[src/rtl/sccb_pkg.sv]
// Shared types and sizing constants for the SCCB write engine.
package sccb_pkg;

    typedef enum logic [2:0] {IDLE, START, BYTE, ACK, STOP} sccb_state_t;

    localparam int PHASES = 4;
    localparam int BYTES  = 3;
    localparam int BITS   = 8;

endpackage

[src/rtl/sccb_write_master.sv]
// Three-byte SCCB/I2C write engine (device, register, data). Each 400 kHz
// tick advances one quarter-bit phase, giving a 100 kHz SCL. All bus
// outputs are registered; their levels are decoded from the next state so
// they change on the same edge as the state/phase they belong to.
module sccb_write_master
    import sccb_pkg::*;
#(
    parameter bit CHECK_ACK = 1'b1
) (
    input  logic       clk,
    input  logic       reset,
    input  logic       tick_400kHz,
    input  logic       start,
    input  logic [7:0] dev_addr,
    input  logic [7:0] reg_addr,
    input  logic [7:0] wr_data,
    input  logic       sda_in,
    output logic       scl,
    output logic       sda_oe,
    output logic       busy,
    output logic       done,
    output logic       ack_err
);

    localparam logic [1:0] LAST_PHASE = 2'(PHASES - 1);
    localparam logic [1:0] LAST_BYTE  = 2'(BYTES - 1);
    localparam logic [2:0] MSB_IDX    = 3'(BITS - 1);

    sccb_state_t     state_q, state_d;
    logic [1:0]      phase_q, phase_d;
    logic [2:0]      bit_idx_q, bit_idx_d;
    logic [1:0]      byte_idx_q, byte_idx_d;
    logic [2:0][7:0] data_q, data_d;
    logic            nack_q, nack_d;
    logic            ack_err_d, busy_d, done_d;
    logic            scl_d, sda_oe_d;
    logic [7:0]      cur_byte;

    // Sequencing, then decode of the next phase into (scl, sda_oe) for the output registers
    always_comb begin
        state_d    = state_q;
        phase_d    = phase_q;
        bit_idx_d  = bit_idx_q;
        byte_idx_d = byte_idx_q;
        data_d     = data_q;
        nack_d     = nack_q;
        ack_err_d  = ack_err;
        busy_d     = busy;
        done_d     = 1'b0;
        scl_d      = 1'b1;
        sda_oe_d   = 1'b0;
        cur_byte   = '0;

        if (state_q == IDLE) begin
            // A tick coincident with start is consumed by acceptance only.
            if (start) begin
                state_d    = START;
                phase_d    = '0;
                bit_idx_d  = MSB_IDX;
                byte_idx_d = '0;
                data_d     = {wr_data, reg_addr, dev_addr};
                nack_d     = 1'b0;
                ack_err_d  = 1'b0;
                busy_d     = 1'b1;
            end
        end else if (tick_400kHz) begin
            phase_d = phase_q + 2'd1;
            if (state_q == ACK && phase_q == 2'd2) begin
                nack_d = sda_in;
            end
            if (phase_q == LAST_PHASE) begin
                case (state_q)
                    START: begin
                        state_d   = BYTE;
                        bit_idx_d = MSB_IDX;
                    end
                    BYTE: begin
                        if (bit_idx_q == '0) begin
                            state_d = ACK;
                        end else begin
                            bit_idx_d = bit_idx_q - 3'd1;
                        end
                    end
                    ACK: begin
                        if (nack_q && CHECK_ACK) begin
                            ack_err_d = 1'b1;
                            state_d   = STOP;
                        end else if (byte_idx_q == LAST_BYTE) begin
                            state_d = STOP;
                        end else begin
                            byte_idx_d = byte_idx_q + 2'd1;
                            bit_idx_d  = MSB_IDX;
                            state_d    = BYTE;
                        end
                    end
                    STOP: begin
                        state_d = IDLE;
                        busy_d  = 1'b0;
                        done_d  = 1'b1;
                    end
                    default: begin
                        state_d = IDLE;
                        busy_d  = 1'b0;
                    end
                endcase
            end
        end

        case (byte_idx_d)
            2'd0:    cur_byte = data_d[0];
            2'd1:    cur_byte = data_d[1];
            default: cur_byte = data_d[2];
        endcase

        case (state_d)
            START: begin
                scl_d    = (phase_d != 2'd3);
                sda_oe_d = (phase_d != 2'd0);
            end
            BYTE: begin
                scl_d    = (phase_d == 2'd1) || (phase_d == 2'd2);
                sda_oe_d = ~cur_byte[bit_idx_d];
            end
            ACK: begin
                scl_d    = (phase_d == 2'd1) || (phase_d == 2'd2);
                sda_oe_d = 1'b0;
            end
            STOP: begin
                scl_d    = (phase_d != 2'd0);
                sda_oe_d = (phase_d == 2'd0) || (phase_d == 2'd1);
            end
            default: begin
                scl_d    = 1'b1;
                sda_oe_d = 1'b0;
            end
        endcase
    end

    // State, counters and registered bus outputs; reset releases the bus without a STOP
    always_ff @(posedge clk or negedge reset) begin
        if (!reset) begin
            state_q    <= IDLE;
            phase_q    <= '0;
            bit_idx_q  <= '0;
            byte_idx_q <= '0;
            data_q     <= '0;
            nack_q     <= 1'b0;
            scl        <= 1'b1;
            sda_oe     <= 1'b0;
            busy       <= 1'b0;
            done       <= 1'b0;
            ack_err    <= 1'b0;
        end else begin
            state_q    <= state_d;
            phase_q    <= phase_d;
            bit_idx_q  <= bit_idx_d;
            byte_idx_q <= byte_idx_d;
            data_q     <= data_d;
            nack_q     <= nack_d;
            scl        <= scl_d;
            sda_oe     <= sda_oe_d;
            busy       <= busy_d;
            done       <= done_d;
            ack_err    <= ack_err_d;
        end
    end

endmodule

[config.mk]
export PLATFORM = asap7
export DESIGN_NAME = sccb_write_master
export DESIGN_NICKNAME = d
export VERILOG_FILES = /design/src/rtl/sccb_pkg.sv /design/src/rtl/sccb_write_master.sv
export SDC_FILE = /design/constraint.sdc
export NUM_CORES = 1
export LEC_CHECK = 0
export ABC_AREA = 1
export BUFFER_PORTS_ARGS = -buffer_cell BUFx2_ASAP7_75t_R
export CAP_MARGIN = 25
export CORE_ASPECT_RATIO = 1.4
export CORE_MARGIN = 1.2
export CORE_UTILIZATION = 31
export CORNER = BC
export CTS_CLUSTER_DIAMETER = 15
export CTS_CLUSTER_SIZE = 40
export DETAILED_ROUTE_END_ITERATION = 6
export GPL_ROUTABILITY_DRIVEN = 1
export GPL_TIMING_DRIVEN = 0
export MAX_ROUTING_LAYER = M5
export PLACE_DENSITY = 0.51
export SLEW_MARGIN = 25
export SYNTH_ARGS = -nofsm -noshare
export SYNTH_HDL_FRONTEND = slang
export SYNTH_SLANG_ARGS = --single-unit
[constraint.sdc]
# times in ps, capacitances in fF
create_clock -name clk -period 540 [get_ports clk]
set_input_delay 108 -clock clk [delete_from_list [all_inputs] [get_ports clk]]
set_output_delay 108 -clock clk [all_outputs]
set_load 2 [all_outputs]
# After elaboration in Yosys (flattened, before gate mapping)

Index checks and enable logic that the tools add are counted.

Add/subtract/negate cells: 3
$lt $le $gt $ge: 1
Equal/unequal tests: 17
Mux-type cells: 51
Bitwise logic cells: 1
Reduce and logical (&&, ||, !) cells: 18

Operators with widths:

| cell                                                                  | count |
|---|---|
| 24-bit 2-to-1 mux                                                     | 2 |
| 3-bit 2-to-1 mux                                                      | 14 |
| 2-bit 2-to-1 mux                                                      | 10 |
| 1-bit 2-to-1 mux                                                      | 19 |
| 3-bit one-hot mux with 3 select lines                                 | 2 |
| 8-bit one-hot mux with 2 select lines                                 | 1 |
| 3-bit by 2-bit == test with 1-bit output (second input constant)      | 4 |
| 2-bit nonzero test                                                    | 6 |
| 2-bit == test (second input constant)                                 | 4 |
| 3-bit by 1-bit == test with 1-bit output (second input constant)      | 2 |
| 3-bit == test (second input constant)                                 | 2 |
| 3-bit zero test                                                       | 2 |
| 1-bit one-hot mux with 3 select lines                                 | 2 |
| 5-bit AND reduction                                                   | 1 |
| 2-bit by 1-bit adder with 2-bit output (second input constant)        | 2 |
| 2-bit by 1-bit == test with 1-bit output (second input constant)      | 2 |
| 2-bit zero test                                                       | 2 |
| 3-bit by 4-bit < comparator with 1-bit output (second input constant) | 1 |
| 2-bit != test (second input constant)                                 | 2 |
| 4-bit AND reduction                                                   | 1 |
| 1-bit binary-select mux with 3-bit select                             | 1 |
| 3-bit AND reduction                                                   | 1 |
| 3-bit OR reduction                                                    | 1 |
| 3-bit by 1-bit subtractor with 3-bit output (second input constant)   | 1 |
| other kinds (5)                                                       | 6 |

Flip-flop bits (word level): 40
Output and inout port bits: 5
Word-level logic and storage cells: 104

# Depth between registers and ports, before layout

Gate-level depths: netlist of run 1.

Depth in word-level cells: 13
Depth in mapped cells: 16
Mapped depth without buffers: 14

# Least setup slack after synthesis of run 1

No wires, ideal clock.

Kind: in2reg
Start point: input port tick_400kHz
End point: register sda_oe
Setup time: 14.8 ps
Data arrival time: 289.6 ps
Required time: 525.2 ps
Path slack: 235.6 ps
Stages on the path: 12
Buffers on the path: 0
Cells stage by stage: INVx1 NOR3x1 NAND2x1 OAI21x1 NAND2x2 NOR2x1 NAND2x1 AND3x1 NOR2x1 NOR2x1 OAI21x1 NAND2x2

Word-level cells in the longest chain between the ends: 8
Elaborated cells on any way between the ends: 22

Ends and longest elaborated chain:

| item                                                                               | line                     | RTL |
|---|---|---|
| from (decl)                                                                        | sccb_write_master.sv:12  | `input logic tick_400kHz,` |
| 2-bit 2-to-1 mux (*)                                                               | sccb_write_master.sv:66  | `end else if (tick_400kHz) begin` |
| 2-bit 2-to-1 mux (*)                                                               | sccb_write_master.sv:54  | `if (state_q == IDLE) begin` |
| net byte_idx_d[1]                                                                  | sccb_write_master.sv:32  | `logic [1:0] byte_idx_q, byte_idx_d;` |
| 2-bit by 1-bit == test with 1-bit output / 2-bit zero test (equally long branches) | sccb_write_master.sv:109 | `case (byte_idx_d)` |
| 8-bit one-hot mux with 2 select lines (*)                                          | sccb_write_master.sv:109 |  |
| 1-bit binary-select mux with 3-bit select (*)                                      | sccb_write_master.sv:122 | `sda_oe_d = ~cur_byte[bit_idx_d];` |
| 1-bit 2-to-1 mux (implied by the code) (*)                                         | sccb_write_master.sv:122 |  |
| 1-bit inverter (*)                                                                 | sccb_write_master.sv:122 |  |
| 1-bit one-hot mux with 3 select lines (*)                                          | sccb_write_master.sv:115 | `case (state_d)` |
| net sda_oe_d                                                                       | sccb_write_master.sv:36  | `logic scl_d, sda_oe_d;` |
| to (signal assigned)                                                               | sccb_write_master.sv:161 | `sda_oe <= sda_oe_d;` |
| to (decl)                                                                          | sccb_write_master.sv:19  | `output logic sda_oe,` |

Mark *: on every way through the listed nets, which the timed path passes. The rest lies on a longest branch. The select of a mux whose other input is x is not followed.
A chain may end at the register's enable or synchronous reset.

# Final worst setup path of run 1

Same ends and word-level chain as after synthesis.

==> impl_metrics.yaml, run 1 <==
cts:
  htreeDepth: 2
  path_clk_slew_ps: 19
  cts.sinks: 40
  cts_tree: "done"
  postCtsSetupBuffers: 0
  clock_latency_ps: 42
  hold_buffers: 0
  clk_path_buf_depth: 2
  ctsResizeCount: 0
  cts_made_buffers: 5
  cts_root_buf: "BUFx4"
worst_setup_path:
  arrival_ps: 331
  critPathKind: "input port to register"
  r2r_end: "sda_oe$_DFF_PN0_"
  r2r_start: "phase_q[0]$_DFF_PN0_"
  end_kind: "register"
  reg2reg_slack_ps: 259
  crit_required_ps: 569
  cp_common_cell: "NOR2x1"
  reg2reg_depth: 12
  path_cells: "BUFx2 > INVx1 > NOR3x1 > NAND2x1 > OAI21x1 > NAND2x2 > NOR2x1 > NAND2x1 > AND3x1 > NOR2x1 > NOR2x1 > OAI21x1 > NAND2x2"
  slowest_delay_ps: 29
  cp_max_fo: 10
  start_kind: "input port"
  crit_path_top_delay_cell: "NAND2x1"
yosys:
  ys_seq_area_frac: 0.392
  synth_area_sq_um: 38.7
  syn_inst: 291
  yosysWarningCount: 1
  ys_types: 34
  synth_top_cell_area_share: 0.392
  yosys.area.top_type: "DFFASRHQNx1"
  synthArstFlopShare: 1.00
  ys_seq_elements: 40
  ys_top_cells_by_count: "52 x INVx1, 40 x DFFASRHQNx1, 29 x OAI21x1"
  ys.flop_type: "DFFASRHQNx1"
  syn_avg_cell_area_sq_um: 0.133
  synthTopCellsByArea: "DFFASRHQNx1 39%, OAI21x1 8.7%, INVx1 5.9%, NAND2x1 5.9%, NOR2x1 5.7%"
  yosysMostFrequentCell: "INVx1"
grt:
  grt_pass1_vias: 2529
  grt_overflow_total: 0
  grt_max_degree: 41
  grt_pass1_wl_um: 1220
  track_usage: 0.0685
drt:
  firstDrtPassIters: 4
  wirelength_um: 750
  final_antenna_net_count: 0
  first_iter_violations: 52
  vias: 2570
  wl_per_cell_um: 1.61
  via_per_inst: 5.52
  drc: 0
finish:
  area_growth_pct: 20.0
  drive_gt1_frac: 0.278
  fillers: 660
  insertedDiodeCount: 0
  nNetsFinal: 398
  post_layout_nonfiller_instances: 466
sta:
  max_clock_freq_mhz: 3320
  slew_violations: 0
  period_needed_ps: 302
  min_period_over_period: 0.559
  rsz0062_at_grt: "no"
  fin_skew_ps: 2.39
  timing.setup.tns_ps: 0
  relSlewSlack: 0.556
  worst_pin_slew_ps: 142
  finalHoldViolations: 0
  setup_viol: 0
flow_run:
  maxCapViolCount: 0
floorplan:
  start_util: 0.318
  die_h_um: 15.6
  die_area_sq_um: 185
  die_w_um: 11.8
  core-area_sq_um: 122
  row_count: 48
  num_io_pins: 34
pwr:
  combinationalPowerShare: 0.583
  p_leak_nw: 22.8
  p_switching_mw: 0.283
  seqPwrFrac: 0.300
  peakVddDrop_uv: 3200
  intPower_mw: 0.376
  clkPwrFrac: 0.117
  switching_share: 0.429
  p_per_area_nw_per_um2: 14200
min_path:
  hp-start: "data_q[18]$_DFF_PN0_"
  worstHoldPathCells: 2
  hold_path_class: "register to register"
  min_to: "data_q[18]$_DFF_PN0_"
place:
  dp.cells: 458
  dp_hpwl_um: 602
  port-buffer-count: 32
  gp_congestion: 0.604
status:
  outcome: "completed"
[power groups by stage]
stage | clock [mW] | sequential [mW] | combinational, mW
finish | 0.0772 | 0.197 | 0.384
global route | 0.0816 | 0.200 | 0.404
CTS | 0.0790 | 0.198 | 0.388
detailed placement | 0 | 0.201 | 0.386
global placement | 0 | 0.201 | 0.385
floorplan | 0 | 0.199 | 0.345
[sequential cells by signal, indices dropped and copies added, names as in the netlist, 2 cells and up]
signal	count
state_q	3
data_q	24
phase_q	2
byte_idx_q	2
bit_idx_q	3
[through the flow]
step                      setup slack [ps]   util  cell area [sq um]  total power [mW]  hold WS, ps
after floorplan                        236      -               40.4             0.543         44.4
after global placement                 192  0.374               45.5             0.586         45.2
after detailed placement               193  0.374               45.5             0.588         45.4
after CTS                              238  0.381               46.4             0.664         45.5
after global routing                   227  0.381               46.4             0.685         46.6
final                                  238  0.381               46.4             0.658         45.3
[placed cells by master, fill, tap and decap left out, types with 6 or more instances in the layout]
cell type     n
BUFx2        39
AO21x1       19
OA21x2       18
INVx1        52
AOI21x1      11
AO21x2        7
NAND2x1      26
OAI21x1      29
DFFASRHQNx1  40
TIEHIx1      40
AND3x1        6
NOR2x1       25
[logic make-up (layout without fill, tap and decap cells)]
logic type / after synthesis / count (layout) / synth area share
flip-flops: 40 / 40 / 0.392
AND/OR/NAND/NOR: 87 / 87 / 0.236
other: 1 / 40 / 0.00113
buffers and inverters: 71 / 111 / 0.111
AO/OA/AOI/OAI: 92 / 92 / 0.260
[critical path, delay by kind of cell]
kind                   cells  cell delay (ps)
and+or+nand+nor            9              164
buffers and inverters      2               27
AOI/OAI and AO/OA          2               25
[area by class of cell]
class	count	area (sq um)	share of cell area
Multi-Input combinational cell	179	19.2	0.413
Sequential cell	40	15.2	0.327
Tap cell	96	2.80	0.0603
Inverter	57	2.67	0.0575
Timing Repair Buffer	32	2.33	0.0503
Tie cell	40	1.75	0.0377
Buffer	14	1.62	0.0349
Clock buffer	6	0.744	0.0160
Clock inverter	2	0.160	0.00345
[worst max-delay path by stage]
stage                            from                to
after global placement    tick_400kHz  sda_oe$_DFF_PN0_
after global routing      tick_400kHz  sda_oe$_DFF_PN0_
after floorplan           tick_400kHz  sda_oe$_DFF_PN0_
after CTS                 tick_400kHz  sda_oe$_DFF_PN0_
final                     tick_400kHz  sda_oe$_DFF_PN0_
after detailed placement  tick_400kHz  sda_oe$_DFF_PN0_
[per-layer routing]
metal,track usage,routed length (um),vias to the layer above
M2,0.109,282,1405
M5,0.0190,29,0
M3,0.114,403,91
M7,-,0,-
M6,-,0,0
M1,-,-,1042
M4,0.0125,34,32
(Power assumes the default switching activity.)
==> inputs of run 2 (changes only) <==
- ABC_AREA: 1 -> 0
- PLACE_DENSITY: 0.51 -> 0.52
- clock period: 540 -> 268 ps (I/O delays scaled with it)
==> run 2 against run 1 <==
- clock skew up 0.44 ps
- synthesized cell count down 3.1%
- flip-flop and latch count unchanged
- critical path type is now register to register
- largest power group unchanged
==> impl_metrics.yaml, run 2 <==
status:
  outcome: "completed"
drt:
  via_per_inst: 5.96
  wl_per_cell_um: 1.71
  first_iter_violations: 21
  final_antenna_net_count: 0
  drc: 0
  firstDrtPassIters: 3
  vias: 2730
  wirelength_um: 782
place:
  dp_hpwl_um: 592
  dp_slack_ps: -17.8
  port-buffer-count: 33
  gp_congestion: 0.591
  place_area_sq_um: 43.4
  dp.cells: 448
sta:
  slew_violations: 0
  setup_viol: 0
  period_needed_ps: 268
  finalHoldViolations: 0
  setup_slack_ps: 0.158
  fin_skew_ps: 2.83
  timing.setup.tns_ps: 0
  holdWs_ps: 23.1
  relSlewSlack: 0.574
  rsz0062_at_grt: "yes"
  max_clock_freq_mhz: 3730
  min_period_over_period: 0.999
  worst_pin_slew_ps: 136
finish:
  top_regs: "data_q: 24 flops, bit_idx_q: 3 flops, state_q: 3 flops"
  drive_gt1_frac: 0.319
  insertedDiodeCount: 0
  final_common_cell: "INVx1"
  final_cell_mix: "59 x INVx1, 40 x DFFASRHQNx1, 40 x TIEHIx1"
  nNetsFinal: 395
  fillers: 636
  final_core_util: 0.386
  post_layout_nonfiller_instances: 458
  top_register: "data_q"
  largest_reg_flops: 24
  area_growth_pct: 22.2
  fin_area_sq_um: 44.7
cts:
  cts_root_buf: "BUFx4"
  cts.sinks: 40
  hold_buffers: 0
  path_clk_slew_ps: 18
  cts_made_buffers: 5
  clock_latency_ps: 42
  clk_path_buf_depth: 2
  htreeDepth: 2
  cts_tree: "done"
pwr:
  power_mw: 1.35
  p_per_area_nw_per_um2: 30200
  p_leak_nw: 24.1
  peakVddDrop_uv: 5780
floorplan:
  die_w_um: 11.6
  start_util: 0.316
  row_count: 47
  die_area_sq_um: 177
  die_h_um: 15.3
  num_io_pins: 34
  core-area_sq_um: 116
worst_setup_path:
  critPathKind: "register to register"
  arrival_ps: 299
  cp_max_fo: 10
  start_kind: "register"
  crit_required_ps: 299
  end_kind: "register"
yosys:
  synthArstFlopShare: 1.00
  ys_types: 36
  ys.flop_type: "DFFASRHQNx1"
  yosysMostFrequentCell: "INVx1"
  ys_seq_area_frac: 0.414
  syn_avg_cell_area_sq_um: 0.130
  synthTopCellsByArea: "DFFASRHQNx1 41%, INVx1 7.1%, AO21x1 6.7%, OR5x1 5.7%, AND2x2 4.5%"
  yosys.area.top_type: "DFFASRHQNx1"
  synth_area_sq_um: 36.6
  ys_top_cells_by_count: "59 x INVx1, 40 x DFFASRHQNx1, 28 x AO21x1"
  ys_seq_elements: 40
  synth_top_cell_area_share: 0.414
  syn_inst: 282
  yosysWarningCount: 1
grt:
  grt_overflow_total: 0
  grt_max_degree: 41
  track_usage: 0.0722
  grt_pass1_wl_um: 1260
  grt_pass1_vias: 2546
min_path:
  hold_path_class: "input port to register"
flow_run:
  maxCapViolCount: 0
## run 2: per-layer routing
layer	wire length, um	global-route usage	up-vias
M7	0	-	-
M6	0	-	0
M5	38	0.0214	0
M4	33	0.0139	27
M3	413	0.120	93
M2	296	0.113	1522
M1	-	-	1088
## run 2: power by group
group          internal, mW  total (mW)  switching, mW  leakage [nW]
Combinational         0.419       0.825          0.406          18.9
Clock                0.0451       0.114         0.0694         0.381
Sequential            0.365       0.409         0.0447          4.81
Total                 0.829        1.35          0.520          24.1
## run 2: cell type report
cell class	instances	area (sq um)	share of cell area
multi-input cells	161	16.9	0.379
flip-flops and latches	40	15.2	0.339
repair buffers	39	2.93	0.0656
well taps	94	2.74	0.0613
inverters	60	2.67	0.0597
plain buffers	19	2.00	0.0447
tie cells	40	1.75	0.0391
clock buffers	5	0.510	0.0114
## run 2: worst max-delay path, stage by stage, from the launching register on
cell and delay, ps:
DFFASRHQNx1 48, BUFx6f 18, INVx4 5, OR4x1 28
BUFx6f 16, OA21x2 24, BUFx6f 19, AOI22x1 14
AND4x1 23, OA33x2 19, AND3x1 20, AO21x2 16
## run 2: cells by family (layout without fill, tap and decap cells)
family                 count (synthesis)  after routing  share of synthesized area
AO/OA/AOI/OAI                         63             63                      0.185
flip-flops                            40             40                      0.414
AND/OR/NAND/NOR                       97             97                      0.271
XOR/XNOR                               1              1                    0.00438
buffers and inverters                 80            123                      0.124
other                                  1             40                    0.00120
## run 2: worst paths after layout
path                                           start  slack [ps]                   end  cells past startpoint
worst max-delay path            state_q[2]$_DFF_PN0_         0.2      sda_oe$_DFF_PN0_                     11
worst min-delay path                      wr_data[0]          23  data_q[16]$_DFF_PN0_                      2
worst max register to register  state_q[2]$_DFF_PN0_         0.2      sda_oe$_DFF_PN0_                     11
worst min register to register  data_q[15]$_DFF_PN0_          46  data_q[15]$_DFF_PN0_                      2
max in group asynchronous                      reset         189         scl$_DFF_PN1_                      1
min in group asynchronous                      reset          34      sda_oe$_DFF_PN0_                      1
## run 2: timing repair
item                                    in CTS  in global routing
setup buffers                                5                  0
resized for setup                            9                  2
endpoints found under the setup margin       1                  1
cloned                                       1                  0
pin swaps                                    7                  2
